[src/rtl/count_accumulator.sv]
// Windowed accumulator of 0..4 set-bit counts with valid/ready handshake on both sides.
// Optional macro COUNT_ACC_SATURATE_EN: saturate the total on overflow instead of wrapping.
module count_accumulator #(
   parameter int WINDOW  = 4,
   parameter int TOTAL_W = 8
) (
   input  logic               clk,
   input  logic               reset,
   input  logic               switch,
   input  logic               clear,
   input  logic               in_valid,
   input  logic [2:0]         count,
   output logic               in_ready,
   input  logic               out_ready,
   output logic               out_valid,
   output logic [TOTAL_W-1:0] total,
   output logic               ovf,
   output logic               err
);

   typedef enum logic [1:0] {IDLE, ACCUM, DONE} state_t;

   localparam logic [TOTAL_W-1:0] TOTAL_MAX  = '1;
   localparam logic [7:0]         WINDOW_CNT = 8'(WINDOW);

   state_t               state_reg;
   logic [7:0]           sample_cnt_reg;
   logic [TOTAL_W-1:0]   total_reg;
   logic                 ovf_reg;
   logic                 err_reg;
   logic                 out_valid_reg;

   logic                 accept;
   logic                 count_bad;
   logic [2:0]           count_clamped;
   logic [TOTAL_W-1:0]   base;
   logic [TOTAL_W:0]     sum_next;
   logic                 carry;
   logic [TOTAL_W-1:0]   total_add;
   logic [7:0]           cnt_inc;

   assign in_ready      = switch && !reset && (state_reg != DONE);
   assign accept        = in_valid && in_ready;
   assign count_bad     = (count > 3'd4);
   assign count_clamped = count_bad ? 3'd4 : count;
   assign base          = (state_reg == IDLE) ? '0 : total_reg;
   assign sum_next      = {1'b0, base} + (TOTAL_W+1)'(count_clamped);
   assign carry         = sum_next[TOTAL_W];
   assign cnt_inc       = sample_cnt_reg + 8'd1;

`ifdef COUNT_ACC_SATURATE_EN
   // Once a window has overflowed it stays pinned at the maximum until it ends.
   assign total_add = (carry || (ovf_reg && state_reg == ACCUM)) ? TOTAL_MAX : sum_next[TOTAL_W-1:0];
`else
   assign total_add = sum_next[TOTAL_W-1:0];
`endif

   always_ff @(posedge clk) begin
      if (reset || clear) begin
         state_reg      <= IDLE;
         sample_cnt_reg <= '0;
         total_reg      <= '0;
         ovf_reg        <= 1'b0;
         err_reg        <= 1'b0;
         out_valid_reg  <= 1'b0;
      end else begin
         case (state_reg)
            IDLE: begin
               if (accept) begin
                  total_reg      <= total_add;
                  sample_cnt_reg <= 8'd1;
                  ovf_reg        <= carry;
                  err_reg        <= count_bad;
                  if (WINDOW_CNT == 8'd1) begin
                     state_reg     <= DONE;
                     out_valid_reg <= 1'b1;
                  end else begin
                     state_reg <= ACCUM;
                  end
               end
            end
            ACCUM: begin
               if (accept) begin
                  total_reg      <= total_add;
                  sample_cnt_reg <= cnt_inc;
                  ovf_reg        <= ovf_reg | carry;
                  err_reg        <= err_reg | count_bad;
                  if (cnt_inc == WINDOW_CNT) begin
                     state_reg     <= DONE;
                     out_valid_reg <= 1'b1;
                  end
               end
            end
            DONE: begin
               // Handshake completes even with switch low.
               if (out_ready) begin
                  state_reg      <= IDLE;
                  sample_cnt_reg <= '0;
                  total_reg      <= '0;
                  ovf_reg        <= 1'b0;
                  err_reg        <= 1'b0;
                  out_valid_reg  <= 1'b0;
               end
            end
            default: begin
               state_reg     <= IDLE;
               out_valid_reg <= 1'b0;
            end
         endcase
      end
   end

   assign out_valid = out_valid_reg;
   assign total     = total_reg;
   assign ovf       = ovf_reg;
   assign err       = err_reg;

endmodule

[config.mk]
export PLATFORM = asap7
export DESIGN_NAME = count_accumulator
export DESIGN_NICKNAME = d
export VERILOG_FILES = /design/src/rtl/count_accumulator.sv
export SDC_FILE = /design/constraint.sdc
export NUM_CORES = 1
export LEC_CHECK = 0
export BUFFER_PORTS_ARGS = -buffer_cell BUFx2_ASAP7_75t_R
export CORE_MARGIN = 0.75
export CORE_UTILIZATION = 57
export CORNER = BC
export CTS_BUF_LIST = BUFx8_ASAP7_75t_R BUFx16f_ASAP7_75t_R
export DETAILED_ROUTE_END_ITERATION = 7
export GPL_TIMING_DRIVEN = 1
export PLACE_DENSITY = 0.81
export SLEW_MARGIN = 0
export SYNTH_ARGS = -nofsm -noshare
export SYNTH_HDL_FRONTEND = slang
export SYNTH_SLANG_ARGS = --single-unit
[constraint.sdc]
# times in ps, capacitances in fF
create_clock -name clk -period 260 [get_ports clk]
set_input_delay 26 -clock clk [delete_from_list [all_inputs] [get_ports clk]]
set_output_delay 26 -clock clk [all_outputs]
set_load 2 [all_outputs]
==> results.sh, run 1 <==
export IMPL_clkTransAtPathRegs_ps=13
export IMPL_ys_ff_latch=21
export IMPL_gp_congestion=0.499
export IMPL_maxSlewHeadroom_pct=78.1
export IMPL_grt_pass1_vias=1360
export IMPL_drt_initial_drc_count=22
export IMPL_fin_cells=220
export IMPL_die_y_um=7.33
export IMPL_grt_ovfl_total=0
export IMPL_dp_final_hpwl_um=271
export IMPL_wl_per_cell_um=1.61
export IMPL_yosysUniqueCellTypes=34
export IMPL_dp_cells=216
export IMPL_ys_seq_area_share_pct=31.6
export IMPL_grt_max_degree=16
export IMPL_cts_tree="built"
export IMPL_dr_wl_m4_um=42
export IMPL_critPathRequiredTime_ps=288
export IMPL_leakagePower_nw=14.3
export IMPL_postSynthCellCount=159
export IMPL_syn_area_um2=19.4
export IMPL_htree_levels=1
export IMPL_ys_warn_count=1
export IMPL_cts_setup_buffers=0
export IMPL_crit_path_end_kind="flop"
export IMPL_fin_hold_ws_ps=17.0
export IMPL_finalSetupViolCount=0
export IMPL_ir_worst_vdd_mv=7.97
export IMPL_dr_pass1_iters=4
export IMPL_outcome="complete, no violations"
export IMPL_period_share_pct=84.3
export IMPL_skew_ps=2.03
export IMPL_core_um2=32.8
export IMPL_drc=0
export IMPL_path_max_fanout=8
export IMPL_rsz0062_at_grt="no"
export IMPL_layout_drive_gt1_share_pct=38.8
export IMPL_cts_resized=0
export IMPL_cap_violations=0
export IMPL_power_mw=0.239
export IMPL_rows=21
export IMPL_avgSynthCellArea_um2=0.122
export IMPL_synth_top_cell_area_share_pct=31.6
export IMPL_powerDensity_nw_per_um2=10800
export IMPL_tns_ps=0
export IMPL_ios=21
export IMPL_synthFlopType="DFFHQNx1"
export IMPL_vias=1496
export IMPL_cts_hold_buf=0
export IMPL_grt_first_pass_wirelength_um=589
export IMPL_track_usage_pct=8.76
export IMPL_start_util_pct=59.1
export IMPL_synth_nets=169
export IMPL_fmax_mhz=4560
export IMPL_worst_slew_pin_slew_ps=70.1
export IMPL_area_growth_pct=14.4
export IMPL_wl_m3_um=171
export IMPL_fin_nets=189
export IMPL_hold_violations=0
export IMPL_vias_per_cell=6.80
export IMPL_arrival_ps=247
export IMPL_cts_root_buf="BUFx8"
export IMPL_critPathKind="reg2reg"
export IMPL_antennaDiodeCount=0
export IMPL_holdCritPathClass="in2reg"
export IMPL_slew_violations=0
export IMPL_yosys_area_top_type="DFFHQNx1"
export IMPL_cts_sinks=21
export IMPL_min_period_ps=219
export IMPL_final_antenna_net_count=0
export IMPL_clockBufferDepth=2
export IMPL_route_layer_m2_wl_um=132
export IMPL_cts_buffers=3
export IMPL_clock_latency_ps=35
export IMPL_die_area_um2=53.7
export IMPL_die_w_um=7.33
export IMPL_drt_wl_total_um=355
export IMPL_synthArstFlopShare_pct=0
export IMPL_start_kind="flop"
export IMPL_synth_area_top_cells="DFFHQNx1 32%, OA211x2 6.0%, AND3x1 5.0%, NOR2x1 5.0%, OA21x2 4.7%"
export IMPL_port_buffers=20
synth_stat cells, types with 2 or more instances:
cell	count
AND2x2	10
AND3x1	11
AND4x1	3
AO21x1	8
AO32x1	2
AOI211x1	2
AOI21x1	4
BUFx2	6
DFFHQNx1	21
INVx1	20
NAND2x1	10
NOR2x1	11
OA211x2	10
OA21x2	9
OAI21x1	5
OR2x2	3
OR3x1	2
OR3x2	2
OR4x1	3
XOR2x2	3
cells by family (layout without fill, tap and decap cells):
family,Yosys count,in the layout,synth area share (%)
AO/OA/AOI/OAI,44,44,26.3
AND/OR/NAND/NOR,61,61,29.5
buffers and inverters,28,47,8.28
flip-flops,21,21,31.6
XOR/XNOR,4,4,3.31
adder cells (fa/ha/maj),1,1,1.05
path summary, 6_finish.rpt:
path,cells past startpoint,startpoint,slack [ps],to
setup / recovery,6,state_reg[1],41,total[7]
setup reg to reg,6,state_reg[1],41,total[7]
hold reg to reg,1,total[4],49,total[4]
hold / removal,3,clear,17,sample_cnt_reg[7]
cells in the final DEF, fill, tap and decap left out, drive strengths merged, types with 2 or more instances in the layout:
cell,n
AOI211,2
AND3,11
AO32,2
NOR2,11
OA21,9
OR3,5
NAND2,10
OR4,3
XOR2,3
BUF,26
AND2,11
INV,21
AO21,8
DFFHQN,21
OAI21,5
OR2,3
AOI21,4
AND4,4
OA211,10
metal layers:
layer  part of all wire [%]  vias up  GRT usage (%)
M2                       37      777           20.7
M3                       48      120           17.3
M7                        0        -              0
M4                       12       13           2.03
M6                        0        0              0
M5                      2.5        0           2.73
M1                        -      586              -
cell type report:
cell class              instances  area [um2]
clock inverters                 1      0.0437
flip-flops and latches         21        6.12
fillers                       177        10.6
repair buffers                 23        1.72
well taps                      42        1.22
clock buffers                   3       0.525
multi-input cells             110        11.6
inverters                      20       0.875
metrics by stage:
| step | instance area, um2 | util [%] | setup slack, ps |
|---|---|---|---|
| 6_report | 22.2 | 67.6 | 40.9 |
| 5_1_grt | 22.2 | 67.6 | 35.6 |
| 4_1_cts | 22.2 | 67.6 | 41.5 |
| 3_5_place_dp | 21.6 | 65.9 | 35.7 |
| 3_3_place_gp | 21.6 | 65.9 | 38.9 |
| 2_1_floorplan | 19.4 | - | 52.5 |
where the power goes:
part           switching (mW)  total (mW)  internal, mW
combinational          0.0123      0.0214       0.00917
sequential            0.00103       0.124         0.123
clock                  0.0406      0.0940        0.0534
total                  0.0539       0.239         0.185
worst max-delay path, stage by stage (launching register included):
cell and delay [ps]:
DFFHQNx1 54, AND2x4 25, OR5x1 32, AO221x2 30, AOI21x1 24, AND5x1 34, OR3x2 13
Power figures use the tool's default switching activity.
==> inputs of run 2 (changes only) <==
Settings changed: ABC_AREA set to 1, CORE_UTILIZATION 57 to 52, PLACE_DENSITY 0.81 to 0.77.
Clock period 260 ps to 190 ps, I/O delays scaled along.
==> run 2 against run 1 <==
Clock skew down 0.72 ps. Critical path depth up 4. Largest power group unchanged. Clock power up 41%. Final cell count up 29%. Via count up 5.6%. Flip-flop and latch count unchanged. Sequential share of layout area down 5.8 points. Largest cell class unchanged.
==> results.sh, run 2 <==
export IMPL_drt_initial_drc_count=23
export IMPL_finalSetupViolCount=0
export IMPL_fin_cells=283
export IMPL_synth_compound_gate_area_share_pct=25.4
export IMPL_r2r_start="state_reg[1]"
export IMPL_min_period_ps=187
export IMPL_leakagePower_nw=19.4
export IMPL_outcome="complete, no violations"
export IMPL_hold_path_depth=4
export IMPL_die_w_um=7.99
export IMPL_yosysMostFrequentCell="INVx1"
export IMPL_synth_nets=194
export IMPL_ys_top_cells_by_count="30 x INVx1, 27 x AOI21x1, 24 x NAND2x1, 21 x DFFHQNx1, 15 x NOR2x1"
export IMPL_final_antenna_net_count=0
export IMPL_cap_violations=0
export IMPL_cts_root_buf="BUFx8"
export IMPL_place_ws_ps=-4.78
export IMPL_holdCritPathClass="in2reg"
export IMPL_layout_commonest_cell="BUFx3"
export IMPL_r2r_end="sample_cnt_reg[2]"
export IMPL_r2r_slack_ps=3
export IMPL_die_area_um2=63.9
export IMPL_grt_pass1_vias=1553
export IMPL_fin_nets=248
export IMPL_synth_top_cell_area_share_pct=27.9
export IMPL_crit_chain="BUFx6f > INVx6 > NAND2x2 > NAND3x2 > NOR2x2 > AOI21x1 > INVx3 > BUFx3 > AOI21x1 > AND3x2"
export IMPL_critPathRequiredTime_ps=218
export IMPL_worst_slew_pin_slew_ps=64.2
export IMPL_cts_tree="built"
export IMPL_path_buf_inv=4
export IMPL_fmax_mhz=5340
export IMPL_syn_area_um2=21.9
export IMPL_synth_xor_area_share_pct=3.66
export IMPL_dr_pass1_iters=2
export IMPL_rr_worst_depth=10
export IMPL_core_um2=40.2
export IMPL_avgSynthCellArea_um2=0.119
export IMPL_ys_seq_area_share_pct=27.9
export IMPL_cts_buffers=3
export IMPL_drt_wl_total_um=378
export IMPL_area_growth_pct=28.1
export IMPL_postSynthCellCount=184
export IMPL_grt_max_degree=16
export IMPL_port_buffers=20
export IMPL_wl_per_cell_um=1.34
export IMPL_grt_first_pass_wirelength_um=646
export IMPL_synth_comb_area_leader="simple AND/OR/NAND/NOR gates"
export IMPL_synth_area_top_cells="DFFHQNx1 28%, AOI21x1 14%, NAND2x1 9.6%, INVx1 6.0%, NOR2x1 6.0%"
export IMPL_fin_hold_ws_ps=8.64
export IMPL_hold_violations=0
export IMPL_cpLargestDelayFamily="simple AND/OR/NAND/NOR gates"
export IMPL_critPathMaxStageDelay_ps=41
export IMPL_dp_cells=267
export IMPL_power_mw=0.344
export IMPL_start_kind="flop"
export IMPL_grt_ovfl_total=0
export IMPL_period_share_pct=98.6
export IMPL_clock_latency_ps=35
export IMPL_dpl_cell_area_um2=26.3
export IMPL_ys_ff_latch=21
export IMPL_synth_simple_area_share_pct=32.5
export IMPL_layout_drive_gt1_share_pct=39.2
export IMPL_gp_congestion=0.498
export IMPL_powerDensity_nw_per_um2=12200
export IMPL_slew_violations=0
export IMPL_ir_worst_vdd_mv=6.29
export IMPL_synthFlopType="DFFHQNx1"
export IMPL_ios=21
export IMPL_start_util_pct=54.5
export IMPL_synthArstFlopShare_pct=0
export IMPL_track_usage_pct=7.55
export IMPL_final_cell_mix="32 x BUFx3, 30 x INVx1, 27 x AOI21x1"
export IMPL_clkTransAtPathRegs_ps=12
export IMPL_cts_sinks=21
export IMPL_critPathKind="reg2reg"
export IMPL_antennaDiodeCount=0
export IMPL_yosysUniqueCellTypes=29
export IMPL_drc=0
export IMPL_arrival_ps=215
export IMPL_dp_final_hpwl_um=306
export IMPL_min_from="out_ready"
export IMPL_setup_ws_ps=2.69
export IMPL_vias=1580
export IMPL_die_y_um=7.99
export IMPL_fin_area_um2=28.1
export IMPL_crit_path_end_kind="flop"
export IMPL_maxSlewHeadroom_pct=80.0
export IMPL_rows=23
export IMPL_rsz0062_at_grt="yes"
export IMPL_whs_endpoint="state_reg[1]"
export IMPL_ys_warn_count=1
export IMPL_htree_levels=1
export IMPL_wl_m3_um=198
export IMPL_route_layer_m2_wl_um=148
export IMPL_worst_path_most_repeated_cell="AOI21x1"
export IMPL_path_max_fanout=6
export IMPL_skew_ps=1.31
export IMPL_synthAdderAreaFrac_pct=0.931
export IMPL_vias_per_cell=5.58
export IMPL_crit_slowest_cell="DFFHQNx1"
export IMPL_clockBufferDepth=2
export IMPL_yosys_area_top_type="DFFHQNx1"
export IMPL_dr_wl_m4_um=18
run 2: cell type report:
class | count | area, um2
Timing Repair Buffer | 55 | 4.69
Sequential cell | 21 | 6.14
Clock inverter | 1 | 0.0583
Tap cell | 46 | 1.34
Clock buffer | 3 | 0.525
Fill cell | 227 | 12.1
Multi-Input combinational cell | 125 | 13.8
Inverter | 32 | 1.50
run 2: cells by family (layout without fill, tap and decap cells):
kind of cell	after synthesis	in the layout
buffers and inverters	38	91
AND/OR/NAND/NOR	70	70
AO/OA/AOI/OAI	49	49
adder cells (fa/ha/maj)	1	1
flip-flops	21	21
XOR/XNOR	5	5
run 2: what timing repair did:
action | 4_1_cts | 5_1_grt
gates resized for setup | 2 | 2
endpoints found under the hold margin | 0 | 0
setup buffers | 4 | 9
hold buffers | 0 | 0
endpoints found under the setup margin | 5 | 14
pin swaps | 0 | 11
run 2: where the power goes:
part	leakage [nW]	internal [mW]	total [mW]	switching, mW
Sequential	3.51	0.168	0.170	0.00145
Clock	0.489	0.0735	0.133	0.0594
Combinational	15.4	0.0176	0.0410	0.0234
Total	19.4	0.260	0.344	0.0842
run 2: metrics by stage:
stage / utilization (%) / TNS [ps]
after detailed placement: 65.3 / -19.7
final: 69.8 / 0
after global placement: 65.3 / -2.25
after CTS: 67.8 / 0
after global routing: 69.8 / -25.7
after floorplan: - / -180
run 2: worst register-to-register path, delay by kind of cell (launching register included):
family	cells	stage delay (ps)
AOI/OAI and AO/OA	2	28
DFF	1	41
buffers and inverters	4	52
and+or+nand+nor	4	60
run 2: how the worst max path moves through the flow:
stage / start / end / slack (ps) / cells past startpoint
floorplan: state_reg[1] / sample_cnt_reg[1] / -19 / 10
global placement: state_reg[1] / sample_cnt_reg[3] / -2 / 10
detailed placement: state_reg[1] / sample_cnt_reg[3] / -5 / 10
CTS: state_reg[1] / sample_cnt_reg[3] / 3 / 10
global route: state_reg[1] / sample_cnt_reg[2] / -4 / 10
finish: state_reg[1] / sample_cnt_reg[2] / 3 / 10
run 2: layer usage:
metal | global-route usage [%] | up-vias | part of all wire [%]
M7 | 0 | - | 0
M6 | 0 | 0 | 0
M5 | 2.12 | 0 | 3.4
M4 | 2.27 | 17 | 4.8
M3 | 16.5 | 47 | 52
M2 | 15.6 | 832 | 39
M1 | - | 684 | -
==> inputs of run 3 (changes only) <==
Settings changed: CORE_UTILIZATION 52 to 30, PLACE_DENSITY 0.77 to unset.
==> run 3 against run 2 <==
Via count down 3.4%. Routed wire length grew 0.26%. Non-clock buffer count down 5. Die area rose by 58%. Register-to-register slack improved by 5 ps. Maximum frequency grew 2.6%. Clock power is 37% higher. Final cell count is 3.9% higher. Critical path type unchanged. Critical endpoint is now total[2]. Highest routed layer unchanged.
==> results.sh, run 3 (synthesis gave the netlist of run 2 again) <==
export IMPL_critPathRequiredTime_ps=218
export IMPL_hold_path_depth=4
export IMPL_powerDensity_nw_per_um2=13800
export IMPL_rows=31
export IMPL_final_cell_mix="29 x INVx1, 27 x AOI21x1, 25 x BUFx3"
export IMPL_start_kind="flop"
export IMPL_layout_drive_gt1_share_pct=38.4
export IMPL_holdCritPathClass="in2reg"
export IMPL_outcome="complete, no violations"
export IMPL_rsz0062_at_grt="yes"
export IMPL_vias_per_cell=5.19
export IMPL_layout_commonest_cell="INVx1"
export IMPL_cap_violations=0
export IMPL_ir_worst_vdd_mv=3.89
export IMPL_cts_root_buf="BUFx8"
export IMPL_fmax_mhz=5480
export IMPL_clkTransAtPathRegs_ps=14
export IMPL_critPathKind="reg2reg"
export IMPL_grt_ovfl_total=0
export IMPL_gp_congestion=0.561
export IMPL_path_max_fanout=3
export IMPL_p_int_mw=0.305
export IMPL_wl_per_cell_um=1.29
export IMPL_slew_violations=0
export IMPL_rr_worst_depth=9
export IMPL_port_buffers=20
export IMPL_cts_hold_buf=0
export IMPL_arrival_ps=210
export IMPL_grt_max_degree=17
export IMPL_crit_path_end_kind="flop"
export IMPL_seq_power_share_pct=43.2
export IMPL_core_um2=71.4
export IMPL_dr_pass1_iters=2
export IMPL_fin_area_um2=28.5
export IMPL_hold_violations=0
export IMPL_htree_levels=1
export IMPL_ios=21
export IMPL_cts_sinks=21
export IMPL_seq_area_um2=6.14
export IMPL_leakagePower_nw=19.4
export IMPL_pwr_share_clk_pct=46.3
export IMPL_antennaDiodeCount=0
export IMPL_drc=0
export IMPL_fin_nets=243
export IMPL_combPwrFrac_pct=10.4
export IMPL_die_w_um=10.0
export IMPL_maxSlewHeadroom_pct=77.3
export IMPL_worst_slew_pin_slew_ps=72.6
export IMPL_clock_latency_ps=35
export IMPL_power_switching_mw=0.0879
export IMPL_skew_ps=1.47
export IMPL_grt_first_pass_wirelength_um=651
export IMPL_final_antenna_net_count=0
export IMPL_fin_hold_ws_ps=8.18
export IMPL_grt_pass1_vias=1565
export IMPL_fill_cells=381
export IMPL_clockBufferDepth=2
export IMPL_multi_input_area_um2=13.9
export IMPL_min_period_ps=183
export IMPL_start_util_pct=30.7
export IMPL_period_share_pct=96.1
export IMPL_finalSetupViolCount=0
export IMPL_drt_wl_total_um=379
export IMPL_area_growth_pct=30.1
export IMPL_cts_tree="built"
export IMPL_die_area_um2=101
export IMPL_track_usage_pct=5.02
export IMPL_fin_cells=294
export IMPL_drt_initial_drc_count=28
export IMPL_dp_final_hpwl_um=306
export IMPL_vias=1527
export IMPL_cts_buffers=3
export IMPL_die_y_um=10.0
export IMPL_p_sw_share_pct=22.4
export IMPL_dp_cells=286
export IMPL_dpl_cell_area_um2=27.0
==> run 3: repair_timing <==
| action | 4_1_cts | 5_1_grt |
|---|---|---|
| endpoints found under the hold margin | 0 | 0 |
| gates resized for setup | 1 | 5 |
| setup buffers | 0 | 4 |
| gates cloned | 0 | 0 |
| pin swaps | 0 | 5 |
| setup endpoints to repair | 2 | 16 |
==> run 3: routing by layer <==
layer	routed length (um)	global-route usage, %	share of wire, %
M5	18	2.26	4.7
M6	0	0	0
M4	18	0.899	4.7
M7	0	0	0
M3	187	10.5	49
M2	155	10.6	41
==> run 3: power by group through the flow <==
stage / Combinational, mW / Sequential (mW) / Clock [mW]
floorplan: 0.0281 / 0.175 / 0
global placement: 0.0407 / 0.175 / 0
detailed placement: 0.0408 / 0.175 / 0
CTS: 0.0410 / 0.170 / 0.185
global route: 0.0431 / 0.170 / 0.189
finish: 0.0410 / 0.170 / 0.182
==> run 3: worst paths after layout <==
kind	startpoint	to	slack [ps]
setup / recovery	state_reg[1]	total[2]	7
hold / removal	out_ready	state_reg[1]	8
setup reg to reg	state_reg[1]	total[2]	7
hold reg to reg	out_valid	out_valid	37
==> run 3: metrics by stage <==
step                      TNS (ps)  util (%)  power (mW)  setup slack [ps]
after floorplan               -180         -       0.203             -19.1
after global placement           0      37.8       0.216             0.457
after detailed placement     -1.56      37.8       0.216            -0.792
after CTS                        0      39.1       0.396              1.73
after global routing        -0.438      40.0       0.402            -0.216
final                            0      40.0       0.393              7.42
==> run 3: worst max-delay path: stages, from the launching register on <==
cell	delay [ps]
DFFHQNx1	41
BUFx3	20
BUFx6f	14
AOI21x1	9
BUFx3	16
FAx1	16
BUFx3	18
OAI21x1	5
AND3x1	18
OA21x2	16
==> run 3: final cells by class <==
| class | count | share of cell area (%) |
|---|---|---|
| multi-input combinational | 125 | 48.6 |
| tap | 62 | 6.34 |
| clock buffer | 4 | 2.96 |
| timing repair buffer | 50 | 15.2 |
| sequential | 21 | 21.5 |
| inverter | 32 | 5.31 |
